<file path="src/rtl/writeback_stage_pkg.sv">
// Shared constants for the writeback stage: load size encodings, FSM states, datapath widths.
package writeback_stage_pkg;

  localparam int WORD_W   = 32;
  localparam int DOUBLE_W = 64;

  localparam logic [1:0] DSZ_BYTE = 2'b00;
  localparam logic [1:0] DSZ_HALF = 2'b01;
  localparam logic [1:0] DSZ_WORD = 2'b10;

  typedef enum logic {
    WB_IDLE  = 1'b0,
    WB_WR_LO = 1'b1
  } wbState_t;

endpackage

</file>
<file path="src/rtl/writeback_stage_load_extend.sv">
// Extracts a byte/halfword/word from a big-endian memory word and sign- or zero-extends it.
module load_extend
  import writeback_stage_pkg::*;
(
  input  logic [0:31] dataOut,
  input  logic [0:1]  offset,
  input  logic [0:1]  dSize,
  input  logic        loadSign,
  output logic [0:31] word
);

  function automatic logic [31:0] extendByte(input logic [7:0] f, input logic s);
    return {{24{s & f[7]}}, f};
  endfunction

  function automatic logic [31:0] extendHalf(input logic [15:0] f, input logic s);
    return {{16{s & f[15]}}, f};
  endfunction

  logic [7:0]  byteSel;
  logic [15:0] halfSel;

  always_comb begin
    byteSel = dataOut[0:7];
    case (offset)
      2'd0:    byteSel = dataOut[0:7];
      2'd1:    byteSel = dataOut[8:15];
      2'd2:    byteSel = dataOut[16:23];
      default: byteSel = dataOut[24:31];
    endcase
  end

  // The low offset bit is ignored for halfwords, so odd offsets fall back to the even one.
  assign halfSel = offset[0] ? dataOut[16:31] : dataOut[0:15];

  always_comb begin
    case (dSize)
      DSZ_BYTE: word = extendByte(byteSel, loadSign);
      DSZ_HALF: word = extendHalf(halfSel, loadSign);
      default:  word = dataOut;
    endcase
  end

endmodule

</file>
<file path="src/rtl/writeback_stage.sv">
// MEM/WB register, integer result select and FP write port with two-beat double writes.
// Optional retire counter enabled by defining WB_RETIRE_CNT_EN.
module writeback_stage #(
  parameter logic [31:0] RESET_PC = 32'h0000_0000,
  parameter int          CNT_W    = 32
) (
  input  logic        clk,
  input  logic        reset,
  input  logic [0:31] nextPC_in,
  input  logic [0:4]  destReg_in,
  input  logic [0:31] aluResult_in,
  input  logic [0:31] dataOut_in,
  input  logic        PCtoReg_in,
  input  logic        RegWrite_in,
  input  logic        MemToReg_in,
  input  logic        loadSign_in,
  input  logic [0:1]  DSize_in,
  input  logic [0:4]  fDestReg_in,
  input  logic [0:63] fbusW_in,
  input  logic        FPRegWrite_in,
  input  logic        fpDouble_in,
  input  logic        mul_in,
  input  logic        valid_in,
  output logic        regWrite_out,
  output logic [0:4]  regDest_out,
  output logic [0:31] regData_out,
  output logic        fpWrite_out,
  output logic [0:4]  fpDest_out,
  output logic [0:31] fpData_out,
  output logic        stall_out,
  output logic        mul_retired
`ifdef WB_RETIRE_CNT_EN
  ,
  output logic [0:CNT_W-1] retired_count
`endif
);

  import writeback_stage_pkg::*;

  logic [0:31] nextPC_p0, aluResult_p0, dataOut_p0;
  logic [0:4]  destReg_p0, fDestReg_p0;
  logic [0:63] fbusW_p0;
  logic [0:1]  dSize_p0;
  logic        pcToReg_p0, regWrite_p0, memToReg_p0, loadSign_p0;
  logic        fpRegWrite_p0, fpDouble_p0, mul_p0, vld_p0;
  wbState_t    state_p0;
  logic [0:31] loadWord;
  logic        dblStart, inLo;

  // ---- MEM/WB boundary: capture unless the double-write sequence is holding the slot
  always_ff @(posedge clk or posedge reset) begin
    if (reset) begin
      nextPC_p0     <= RESET_PC;
      aluResult_p0  <= '0;
      dataOut_p0    <= '0;
      destReg_p0    <= '0;
      fDestReg_p0   <= '0;
      fbusW_p0      <= '0;
      dSize_p0      <= '0;
      pcToReg_p0    <= 1'b0;
      regWrite_p0   <= 1'b0;
      memToReg_p0   <= 1'b0;
      loadSign_p0   <= 1'b0;
      fpRegWrite_p0 <= 1'b0;
      fpDouble_p0   <= 1'b0;
      mul_p0        <= 1'b0;
      vld_p0        <= 1'b0;
    end else if (!stall_out) begin
      nextPC_p0     <= nextPC_in;
      aluResult_p0  <= aluResult_in;
      dataOut_p0    <= dataOut_in;
      destReg_p0    <= destReg_in;
      fDestReg_p0   <= fDestReg_in;
      fbusW_p0      <= fbusW_in;
      dSize_p0      <= DSize_in;
      pcToReg_p0    <= PCtoReg_in;
      regWrite_p0   <= RegWrite_in;
      memToReg_p0   <= MemToReg_in;
      loadSign_p0   <= loadSign_in;
      fpRegWrite_p0 <= FPRegWrite_in;
      fpDouble_p0   <= fpDouble_in;
      mul_p0        <= mul_in;
      vld_p0        <= valid_in;
    end
  end

  assign dblStart = (state_p0 == WB_IDLE) && vld_p0 && fpRegWrite_p0 && fpDouble_p0;
  assign inLo     = (state_p0 == WB_WR_LO);

  always_ff @(posedge clk or posedge reset) begin
    if (reset) begin
      state_p0 <= WB_IDLE;
    end else begin
      case (state_p0)
        WB_IDLE:  if (dblStart) state_p0 <= WB_WR_LO;
        default:  state_p0 <= WB_IDLE;
      endcase
    end
  end

  load_extend uLoadExtend (
    .dataOut  (dataOut_p0),
    .offset   (aluResult_p0[30:31]),
    .dSize    (dSize_p0),
    .loadSign (loadSign_p0),
    .word     (loadWord)
  );

  // ---- Writeback: combinational from the registered slot
  always_comb begin
    regData_out = aluResult_p0;
    if (pcToReg_p0)       regData_out = nextPC_p0;
    else if (memToReg_p0) regData_out = loadWord;
  end

  // The integer write already happened on the high beat, so the low beat suppresses it.
  assign regWrite_out = vld_p0 && regWrite_p0 && !inLo;
  assign regDest_out  = destReg_p0;
  assign fpWrite_out  = inLo || (vld_p0 && fpRegWrite_p0);
  assign fpDest_out   = inLo ? fDestReg_p0 + 5'd1 : fDestReg_p0;
  assign fpData_out   = inLo ? fbusW_p0[32:63] : fbusW_p0[0:31];
  assign stall_out    = dblStart;
  assign mul_retired  = vld_p0 && mul_p0;

`ifdef WB_RETIRE_CNT_EN
  logic [0:CNT_W-1] retireCnt_p0;

  always_ff @(posedge clk or posedge reset) begin
    if (reset)                              retireCnt_p0 <= '0;
    else if (inLo || (vld_p0 && !dblStart)) retireCnt_p0 <= retireCnt_p0 + 1'b1;
  end

  assign retired_count = retireCnt_p0;
`endif

endmodule

</file>
<file path="config.mk">
export PLATFORM = ihp-sg13g2
export DESIGN_NAME = writeback_stage
export DESIGN_NICKNAME = d
export VERILOG_FILES = /design/src/rtl/writeback_stage_pkg.sv /design/src/rtl/writeback_stage_load_extend.sv /design/src/rtl/writeback_stage.sv
export SDC_FILE = /design/constraint.sdc
export NUM_CORES = 1
export LEC_CHECK = 0
export BUFFER_PORTS_ARGS = -buffer_cell sg13g2_buf_2
export CAP_MARGIN = 20
export CORE_MARGIN = 20
export CORE_UTILIZATION = 35
export DETAILED_ROUTE_END_ITERATION = 10
export PLACE_DENSITY_LB_ADDON = 0.08
export SYNTH_ARGS = -nofsm -noshare
export SYNTH_HDL_FRONTEND = slang
export SYNTH_SLANG_ARGS = --single-unit
</file>
<file path="constraint.sdc">
create_clock -name clk -period 6.7 [get_ports clk]
set_clock_uncertainty 0.15 [all_clocks]
set_input_delay 0.335 -clock clk [delete_from_list [all_inputs] [get_ports clk]]
set_output_delay 0.335 -clock clk [all_outputs]
set_load 0.005 [all_outputs]
</file>
# ---- After elaboration in Yosys (flattened, before gate mapping)
# Cells that the tools add are included.
dict set report op_classes {
  add_sub_neg 1
  n_mul 0
  n_div 0
  order_cmp 0
  eq_ne 3
  shifts 0
  muxes 9
  bitwise_logic 3
  n_reduce_logical 11
}
# cell count
set ops {}
lappend ops {{two-way mux 32 bit} 3}
lappend ops {{case mux 32 bit (2 select lines)} 1}
lappend ops {{case mux 8 bit (3 select lines)} 1}
lappend ops {{two-way mux 16 bit} 1}
lappend ops {{logical AND 1 bit} 7}
lappend ops {{adder 5 x 1 -> 5 bit, second input constant} 1}
lappend ops {{two-way mux 5 bit} 1}
lappend ops {{equality test 2 x 1 -> 1 bit, second input constant} 2}
lappend ops {{logical NOT 2 bit} 2}
lappend ops {{AND 1 bit} 2}
lappend ops {{equality test 2 bit, second input constant} 1}
lappend ops {{two-way mux 1 bit} 2}
lappend ops {{logical NOT 1 bit} 1}
lappend ops {{logical OR 1 bit} 1}
lappend ops {{NOT 1 bit} 1}
dict set report totals {
  register_bits 181
  latch_bits 0
  ramBits 0
  romBits 0
  input_bits 182
  elab_cells 43
  n_memories 0
}

# ---- Longest topological paths before layout
# Gate-level depths: netlist (run 1).
dict set report depth {
  word_depth 6
  depth_mapped 7
  depth_no_buf 4
}

# ---- Modules after synthesis
# From an unflattened synthesis (run 1), not the netlist that was laid out.
dict set report hier_totals {
  cells_unflattened 723
  hier_area_um2 16263.7
}
# module n_inst cells_per_inst area_per_inst_um2 seq_area_each_um2
set modules_own_cells {}
lappend modules_own_cells {writeback_stage 1 577 14814.6 8867.0}
lappend modules_own_cells {load_extend 1 146 1449.1 0.0}

# ---- Worst setup path before layout (run 1)
# OpenSTA, ideal clock, no wires.
dict set report synth_path {
  path_kind {register to output}
  startpoint {register aluResult_p0[30] in the netlist's numbering}
  endpoint {output port regData_out[10] in the netlist's numbering}
  arrival_ns 0.852
  required_ns 6.215
  path_slack_ns 5.363
  path_stages_with_launch 8
  path_cell_list {dfrbpq_1 -> buf_8 -> mux2_2 -> nand3_1 -> buf_8 -> buf_16 -> nand4_1 -> a21o_1}
}
dict set report synth_between {
  elab_chain_len 6
  word_cells_on_any_way 10
  cone_classes {2 x eq/ne; 5 x mux; 2 x bitwise; 1 x reduce/logical}
}
# element line_no
set synth_lines {}
lappend synth_lines {{from (decl)} writeback_stage.sv:40} ;# logic [0:31] nextPC_p0, aluResult_p0, dataOut_p0;
lappend synth_lines {{from (signal assigned)} writeback_stage.sv:70} ;# aluResult_p0 <= aluResult_in;
lappend synth_lines {{equality test 2 bit, or another cell as far along} writeback_stage_load_extend.sv:25} ;# case (offset)
lappend synth_lines {{case mux 8 bit (3 select lines)} writeback_stage_load_extend.sv:25}
lappend synth_lines {{AND 1 bit} writeback_stage_load_extend.sv:13} ;# return {{24{s & f[7]}}, f};
lappend synth_lines {{case mux 32 bit (2 select lines) (*)} writeback_stage_load_extend.sv:37} ;# case (dSize)
lappend synth_lines {{two-way mux 32 bit (*)} writeback_stage.sv:113} ;# else if (memToReg_p0) regData_out = loadWord;
lappend synth_lines {{two-way mux 32 bit (*)} writeback_stage.sv:112} ;# if (pcToReg_p0) regData_out = nextPC_p0;
lappend synth_lines {{to (decl)} writeback_stage.sv:26} ;# output logic [0:31] regData_out,
# Mark *: on every way between the ends. The rest lies on a longest branch, timed or not.

# ---- Worst setup path after layout (run 1)
dict set report layout_path {
  startpoint {register memToReg_p0}
  endpoint {output port regData_out[4] in the netlist's numbering}
}
dict set report layout_between {
  elab_chain_len 2
}
# element line_no
set layout_lines {}
lappend layout_lines {{from (decl)} writeback_stage.sv:44} ;# logic pcToReg_p0, regWrite_p0, memToReg_p0, loadSign_p0;
lappend layout_lines {{from (signal assigned)} writeback_stage.sv:78} ;# memToReg_p0 <= MemToReg_in;
lappend layout_lines {{two-way mux 32 bit} writeback_stage.sv:113}
lappend layout_lines {{two-way mux 32 bit} writeback_stage.sv:112}
# Every way passes these cells.

==> results.ini, run 1 <==
[run_status]
status = finished, violations left
violations = max-fanout violations

[clock_tree]
htreeDepth = 5
cts_root_buf = buf_8
cts_setup_buffers = 0
clk_pin_slew_ns = 0.03
clock_sinks = 181
cts.path.max_buffers = 3
cts_tree = built
numCtsBuffers = 49
clk_latency_ns = 0.37

[yosys]
yosys.area.top_type_share = 0.541
synth_cells = 703
syn-cell-area_um2 = 16400
syn_avg_cell_area_um2 = 23.3
synth-main-ff-cell = dfrbpq_1
synth_common_cells = 219 x mux2_1, 181 x dfrbpq_1, 32 x nand2_1
synth_area_leaders = dfrbpq_1 54%, mux2_1 24%, buf_16 3.3%, buf_8 2.3%, a21o_1 1.5%
ys_seq_area_frac = 0.541
synth_cell_type_count = 33
synth_seq_cells = 181
synth.most_common_cell = mux2_1
synth_area_leader_cell = dfrbpq_1
synth_nets = 885
ys.warnings.count = 1

[sta]
slew_headroom = 0.896
rsz0062_at_grt = no
worstMarginPinSlew_ns = 0.261
fin_tns_setup_ns = 0
max_freq_mhz = 412
fin_ws_ns = 4.28
hold_viol = 0
period_needed_ns = 2.42
period_share = 0.362
drv_fanout = 1
setup_viol = 0
maxSlewViolCount = 0

[placed_design]
dpl-instance-area_um2 = 18200
place_hpwl_mm = 30.8
port_buffers = 259
place.gp.congestion = 0.579
dpl_worst_slack_ns = 4.50

[floorplan]
nWellTaps = 0
dieArea_um2 = 65700
rows = 56
core_area_um2 = 45700
dieHeight_um = 256
io_pins = 260
die_w_um = 256
start_util = 0.358

[layout]
diodes = 0
postLayoutCellArea_um2 = 22600
multi_input_area_um2 = 6280
drive_gt1_frac = 0.253
n_fill_cell = 2571
fin_util = 0.494
area.growth.synth_to_final_pct = 37.8
area.sequential_um2 = 8870
nets = 1405

[global_route]
grt_start_max_net_pins = 17
grtUsageTotal = 0.0782
grt_overflow_total = 0
grt_pass1_vias = 7909
antenna_found_initial = 0
grt_pass1_wl_mm = 58.1

[route]
ant_nets = 0
first_iter_violations = 270
wire_per_inst_um = 32.0
vias = 6921
drc = 0
wirelength_mm = 39.4
firstDrtPassIters = 4
routed_via_density = 5.62

[setup_path]
start_kind = flop
cp_max_fo = 8
crit_top_cell = buf_1
cp_slowest_stage_delay_ns = 0.27
arrival_ns = 1.94
crit_path_end_kind = output pin
crit_buf_inv = 6
critPathKind = flop to output pin
critPathSlowestCell = dfrbpq_1
path_cells = buf_1 -> buf_1 -> buf_1 -> buf_1 -> buf_1 -> nor2_1 -> nor3_1 -> a21o_1 -> buf_2
crit_required_ns = 6.21
crit_family = buffers and inverters

[power]
power_density_nw_per_um2 = 139
ir_drop_mv = 3.22
power_mw = 3.13
p_leak_nw = 1640

[hold_path]
hold_class = input pin to flop

[job]
maxCapViolations = 0

kinds of logic after synthesis:
logic type / after synthesis / synth area share
buf+inv: 64 / 0.0750
mux: 220 / 0.244
flops: 181 / 0.541
compound gates: 66 / 0.0445
simple gates: 167 / 0.0907
xor+xnor: 5 / 0.00443
placed cells by master (no fill, tap or decap):
| cell type | instances |
|---|---|
| a21o_1 | 19 |
| a21oi_1 | 3 |
| a221oi_1 | 5 |
| a22oi_1 | 19 |
| and2_1 | 21 |
| and3_1 | 1 |
| and3_2 | 1 |
| and4_1 | 2 |
| buf_1 | 96 |
| buf_16 | 16 |
| buf_2 | 259 |
| buf_8 | 33 |
| dfrbpq_1 | 181 |
| dlygate4sd3_1 | 169 |
| inv_1 | 19 |
| inv_2 | 1 |
| mux2_1 | 219 |
| mux2_2 | 1 |
| nand2_1 | 32 |
| nand2b_1 | 7 |
| nand3_1 | 7 |
| nand3b_1 | 4 |
| nand4_1 | 19 |
| nor2_1 | 27 |
| nor2b_1 | 18 |
| nor2b_2 | 1 |
| nor3_1 | 17 |
| nor4_1 | 2 |
| o21ai_1 | 20 |
| or2_1 | 7 |
| or3_1 | 1 |
| xnor2_1 | 3 |
| xor2_1 | 2 |
power by group:
part | total (mW) | internal, mW | switching (mW)
Clock | 1.06 | 0.713 | 0.347
Sequential | 1.61 | 1.56 | 0.0479
Combinational | 0.460 | 0.276 | 0.184
Total | 3.13 | 2.55 | 0.579
layer usage:
| layer | vias to the layer above | routed length, um | global-route usage |
|---|---|---|---|
| Metal1 | 3695 | - | - |
| Metal2 | 3202 | 20700 | 0.188 |
| Metal3 | 20 | 18500 | 0.131 |
| Metal4 | 4 | 104 | 0 |
| Metal5 | - | 7 | 0 |
final timing paths:
check / start / endpoint / depth (start not counted) / slack, ns
min in group asynchronous: reset / fbusW_p0[47] / 2 / 0.10
setup reg to reg: vld_p0 / nextPC_p0[0] / 8 / 4.57
setup / recovery: memToReg_p0 / regData_out[4] / 9 / 4.28
hold / removal: dataOut_in[10] / dataOut_p0[10] / 2 / 0.03
hold reg to reg: aluResult_p0[26] / aluResult_p0[26] / 1 / 0.16
max in group asynchronous: reset / fbusW_p0[63] / 8 / 4.93
worst register-to-register path, stage by stage (launching register included):
cell and delay [ns]:
dfrbpq_1 0.19, nor2b_2 0.12, and3_2 0.18, buf_1 0.17, buf_1 0.22, buf_1 0.26, buf_1 0.24, buf_1 0.26
mux2_1 0.21
metrics by stage:
step	hold WS, ns	std cells
after CTS	0.000333	1223
final	0.0258	1232
after detailed placement	0.160	1003
after global placement	0.159	1003
after floorplan	0.148	703
after global routing	0.00710	1232
state kept, by name, indices dropped and copies added, names as in the netlist, 2 cells and up:
signal	count
aluResult_p0	32
dSize_p0	2
dataOut_p0	32
fDestReg_p0	5
fbusW_p0	64
nextPC_p0	32
regDest_out	5
timing repair:
item / 4_1_cts / 5_1_grt
endpoints found under the hold margin: 160 / 9
resized for setup: 0 / 0
hold buffers: 160 / 9
area by class of cell:
type | count | area share
flip-flops and latches | 181 | 0.393
multi-input cells | 458 | 0.278
inverters | 9 | 0.00225
repair buffers | 524 | 0.257
clock inverters | 11 | 0.00265
clock buffers | 49 | 0.0666
(Power assumes the default switching activity.)
==> run 2, diff against run 1 <==
clock period = 2.07 ns   (was 6.7 ns; I/O delays follow)
==> results.ini, run 2 (synthesized netlist as in run 1, its figures left out) <==
[run_status]
status = finished, violations left
violations = max-fanout violations

[sta]
period_share = 0.899
hold_ws_ns = 0.131  ; +0.105 ns
fin_tns_setup_ns = 0  ; unchanged
worstMarginPinSlew_ns = 0.321  ; +0.0601 ns
slew_headroom = 0.872  ; -0.0240
period_needed_ns = 1.86
max_freq_mhz = 538
rsz0062_at_grt = no
drv_fanout = 1  ; unchanged
maxSlewViolCount = 0  ; unchanged
setup_viol = 0  ; unchanged
hold_viol = 0  ; unchanged

[global_route]
grt_pass1_vias = 8093  ; +2.3%
grt_overflow_total = 0  ; unchanged
grtUsageTotal = 0.0804  ; +0.00221
grt_start_max_net_pins = 17  ; unchanged
antenna_found_initial = 0  ; unchanged
grt_pass1_wl_mm = 59.6  ; +2.6%

[setup_path]
reg2reg_slack_ns = 0.60  ; -3.97 ns
r2r_start = vld_p0
arrival_ns = 1.61  ; -0.33 ns
cp_max_fo = 7  ; -1
critPathSlowestCell = dfrbpq_1
critPathKind = flop to output pin
cp_slowest_stage_delay_ns = 0.24  ; -0.03 ns
crit_buf_inv = 3  ; -3
crit_top_cell = buf_1
r2r-end = fbusW_p0[45]
crit_path_end_kind = output pin
ff2ff_path_depth = 6  ; -2
start_kind = flop
crit_required_ns = 1.82  ; -4.39 ns
crit_family = buffers and inverters
path_cells = buf_1 -> buf_1 -> nand4_1 -> nor2_1 -> xor2_1 -> buf_2

[hold_path]
worstHoldPathCells = 3  ; +1
hold_class = input pin to flop
hp-start = fpDouble_in
whs_endpoint = fpDouble_p0

[layout]
final_cell_mix = 264 x buf_2, 219 x mux2_1, 181 x dfrbpq_1, 181 x dlygate4sd3_1, 99 x buf_1
top_register = fbusW_p0
n_fill_cell = 2551  ; -0.78%
diodes = 0  ; unchanged
layout_commonest_cell = buf_2
area.sequential_um2 = 8870  ; unchanged
multi_input_area_um2 = 6280  ; unchanged
fin_util = 0.501  ; +0.00746
drive_gt1_frac = 0.256  ; +0.00312
nets = 1429  ; +1.7%
area.growth.synth_to_final_pct = 39.9
largest_reg_flops = 64  ; unchanged

[clock_tree]
clock_sinks = 181  ; unchanged
clk_latency_ns = 0.37  ; about the same
clk_pin_slew_ns = 0.03  ; about the same
cts_root_buf = buf_8
htreeDepth = 5  ; unchanged
cts_tree = built
cts.path.max_buffers = 3  ; unchanged
cts_setup_buffers = 0  ; unchanged
numCtsBuffers = 49  ; unchanged

[route]
routed_via_density = 5.58  ; -0.66%
drc = 0  ; unchanged
vias = 7009  ; +1.3%
ant_nets = 0  ; unchanged
wire_per_inst_um = 32.1  ; +0.51%
firstDrtPassIters = 4  ; unchanged
wirelength_mm = 40.4  ; +2.5%
first_iter_violations = 204  ; -24%

[floorplan]
nWellTaps = 0  ; unchanged
start_util = 0.358  ; unchanged
rows = 56  ; unchanged
io_pins = 260  ; unchanged
dieHeight_um = 256  ; unchanged
core_area_um2 = 45700  ; unchanged
die_w_um = 256  ; unchanged
dieArea_um2 = 65700  ; unchanged

[power]
power_density_nw_per_um2 = 446  ; +220%
ir_drop_mv = 4.69  ; +46%
p_leak_nw = 1620  ; -1.0%

[placed_design]
place_hpwl_mm = 31.4  ; +1.8%
port_buffers = 259  ; unchanged
place.gp.congestion = 0.584  ; +0.81%

[job]
maxCapViolations = 0  ; unchanged

==> run 2: metal layers <==
metal   vias up  wire (um)  global-route usage
Metal1     3744          -                   -
Metal2     3224      21100               0.193
Metal3       41      19000               0.135
Metal4        0        212                   0
Metal5        -          0                   0
==> run 2: where the power goes <==
part	internal [mW]	total, mW	switching (mW)
Clock	2.31	3.47	1.16
Combinational	0.920	1.52	0.595
Sequential	5.06	5.22	0.160
==> run 2: repair_timing <==
action / in CTS / in global routing
setup endpoints to repair: 0 / 3
resized for setup: 0 / 1
hold endpoints to repair: 183 / 0
hold buffers: 181 / 0
==> run 2: worst max path at each step <==
stage	start	end	slack, ns	cells past startpoint
after floorplan	reset	aluResult_p0[0]	0.05	1
after global placement	dSize_p0[0]	regData_out[13]	0.57	8
after detailed placement	dSize_p0[0]	regData_out[13]	0.55	8
after CTS	dSize_p0[0]	regData_out[13]	0.13	8
after global routing	dSize_p0[0]	regData_out[9]	0.06	8
final	inLo	fpDest_out[0]	0.21	6
==> run 2: area by class of cell <==
type                    count  share of cell area
flip-flops and latches    181               0.387
multi-input cells         458               0.274
repair buffers            548               0.268
clock buffers              49              0.0657
clock inverters            11             0.00261
inverters                   9             0.00230
==> run 2: worst register-to-register path: stages (launching register included) <==
cell and delay (ns):
dfrbpq_1 0.19, nor2b_2 0.12, and3_2 0.21, buf_8 0.11
buf_2 0.13, buf_1 0.23, mux2_1 0.21
==> run 2: per-stage QoR <==
stage                     instance area [um2]  std cells  total power, mW  worst slack, ns
after global routing                    22900       1256             10.6           0.0555
after detailed placement                18400       1015             6.58            0.548
after global placement                  18400       1015             6.58            0.572
after floorplan                         16400        703             6.15           0.0457
final                                   22900       1256             10.2            0.210
after CTS                               22900       1256             10.3            0.135
==> run 3, diff against run 2 <==
clock period = 2.2 ns   (was 2.07 ns; I/O delays follow)
==> results.ini, run 3 (synthesized netlist as in run 1, its figures left out) <==
[run_status]
status = finished, violations left
violations = max-fanout violations

[power]
p_leak_nw = 1620  ; about the same
p_sw_frac = 0.187  ; -0.000988
clkPwrFrac = 0.340  ; about the same
ir_drop_mv = 12.4  ; +160%
power_frac_comb = 0.148  ; about the same
power_density_nw_per_um2 = 420  ; -5.9%
p_sw_mw = 1.79  ; -6.6%
internal_power_mw = 7.79  ; -6.0%
seqPwrFrac = 0.512  ; about the same
power_mw = 9.59  ; -6.1%

[floorplan]
start_util = 0.358  ; unchanged
rows = 56  ; unchanged
core_area_um2 = 45700  ; unchanged
nWellTaps = 0  ; unchanged
dieArea_um2 = 65700  ; unchanged
die_w_um = 256  ; unchanged
dieHeight_um = 256  ; unchanged
io_pins = 260  ; unchanged

[route]
wirelength_mm = 40.3  ; -0.23%
drc = 0  ; unchanged
vias = 6971  ; -0.54%
wire_per_inst_um = 32.1  ; -0.15%
first_iter_violations = 227  ; +11%
firstDrtPassIters = 4  ; unchanged
routed_via_density = 5.55  ; -0.46%
ant_nets = 0  ; unchanged

[clock_tree]
cts.path.max_buffers = 3  ; unchanged
clock_sinks = 181  ; unchanged
clk_latency_ns = 0.37  ; about the same
htreeDepth = 5  ; unchanged
cts_root_buf = buf_8
cts_setup_buffers = 0  ; unchanged
numCtsBuffers = 49  ; unchanged
clk_pin_slew_ns = 0.03  ; about the same
cts_resized = 0  ; unchanged
cts_tree = built

[job]
maxCapViolations = 0  ; unchanged

[setup_path]
reg2reg_slack_ns = 0.64  ; +0.04 ns
cp_num_cells = 6  ; unchanged
crit_top_cell = buf_1
crit_path_end_kind = output pin
r2r_start = inLo
crit_buf_inv = 3  ; unchanged
critPathKind = flop to output pin
crit_start = aluResult_p0[30]
critPathSlowestCell = dfrbpq_1
cp_slowest_stage_delay_ns = 0.26  ; +0.02 ns
path_cells = buf_1 -> buf_1 -> mux2_1 -> a221oi_1 -> o21ai_1 -> buf_2
ff2ff_path_depth = 5  ; -1
r2r-end = dSize_p0[1]
arrival_ns = 1.66  ; +0.05 ns
crit_family = buffers and inverters
cp_max_fo = 8  ; +1
crit_required_ns = 1.94  ; +0.12 ns
start_kind = flop

[layout]
top_register = fbusW_p0
area.sequential_um2 = 8870  ; unchanged
nets = 1428  ; -0.070%
layout_commonest_cell = buf_2
n_fill_cell = 2586  ; +1.4%
final_cell_mix = 264 x buf_2, 219 x mux2_1, 181 x dfrbpq_1, 180 x dlygate4sd3_1, 103 x buf_1
postLayoutCellArea_um2 = 22800  ; -0.28%
area.growth.synth_to_final_pct = 39.5
drive_gt1_frac = 0.253  ; -0.00298
diodes = 0  ; unchanged
layout.cells.non_filler = 1255  ; -0.080%
largest_reg_flops = 64  ; unchanged
multi_input_area_um2 = 6280  ; unchanged

[sta]
period_share = 0.871
slew_headroom = 0.873  ; +0.00116
hold_viol = 0  ; unchanged
fin_tns_setup_ns = 0  ; unchanged
max_freq_mhz = 522
period_needed_ns = 1.92
hold_ws_ns = 0.0200  ; -0.111 ns
worstMarginPinSlew_ns = 0.318  ; -0.00291 ns
drv_fanout = 1  ; unchanged
rsz0062_at_grt = no
maxSlewViolCount = 0  ; unchanged
setup_viol = 0  ; unchanged

[placed_design]
place_hpwl_mm = 31.4  ; +0.14%
dpl-instance-area_um2 = 18300  ; -0.25%
dpl.cell_count = 1015  ; unchanged
place.gp.congestion = 0.582  ; -0.21%
port_buffers = 259  ; unchanged

[global_route]
grt_overflow_total = 0  ; unchanged
grt_pass1_vias = 8028  ; -0.80%
antenna_found_initial = 0  ; unchanged
grtUsageTotal = 0.0808  ; +0.000351
grt_pass1_wl_mm = 59.7  ; +0.16%
grt_start_max_net_pins = 17  ; unchanged

[hold_path]
hold_class = input pin to async pin

-- run 3: changes by cell type in the layout (fill, tap and decap cells not counted) --
cell           delta
buf_8             -2
buf_4             -2
buf_1             +4
dlygate4sd3_1     -1
-- run 3: stage by stage --
stage,util,setup WS [ns]
final,0.500,0.284
after floorplan,-,0.169
after global routing,0.500,0.114
after global placement,0.401,0.660
after detailed placement,0.401,0.615
after CTS,0.500,0.222
-- run 3: final cells by class --
| type | instances | area share |
|---|---|---|
| timing repair buffer | 547 | 0.266 |
| multi-input combinational | 458 | 0.275 |
| sequential | 181 | 0.388 |
| inverter | 9 | 0.00230 |
| clock buffer | 49 | 0.0658 |
| clock inverter | 11 | 0.00262 |
-- run 3: per-layer routing --
layer	wire length, um	vias to the layer above	track usage	share of wire
Metal5	0	-	0	0
Metal3	18800	31	0.135	0.47
Metal2	21200	3192	0.194	0.53
Metal4	293	0	0.000598	0.0073
Metal1	-	3748	-	-
-- run 3: power by group through the flow --
stage	Sequential, mW	Clock, mW	Combinational, mW
2_1_floorplan	4.89	0	0.892
3_3_place_gp	4.95	0	1.24
3_5_place_dp	4.95	0	1.24
4_1_cts	4.92	3.31	1.44
5_1_grt	4.94	3.46	1.56
6_report	4.91	3.26	1.42
-- run 3: worst register-to-register path: stages, from the launching register on --
cell and delay [ns]:
dfrbpq_1 0.25, nor2b_2 0.08, and3_2 0.22, buf_1 0.22
buf_1 0.29, mux2_1 0.22
-- run 3: what timing repair did --
item	CTS	global route
endpoints found under the setup margin	0	0
hold endpoints to repair	180	0
hold buffers	180	0
-- run 3: how the worst max path moves through the flow --
| stage | slack [ns] | to |
|---|---|---|
| after floorplan | 0.17 | aluResult_p0[0] |
| after global placement | 0.66 | aluResult_p0[1] |
| after detailed placement | 0.61 | nextPC_p0[17] |
| after CTS | 0.22 | fpData_out[1] |
| after global routing | 0.11 | fpData_out[1] |
| final | 0.28 | regData_out[26] |
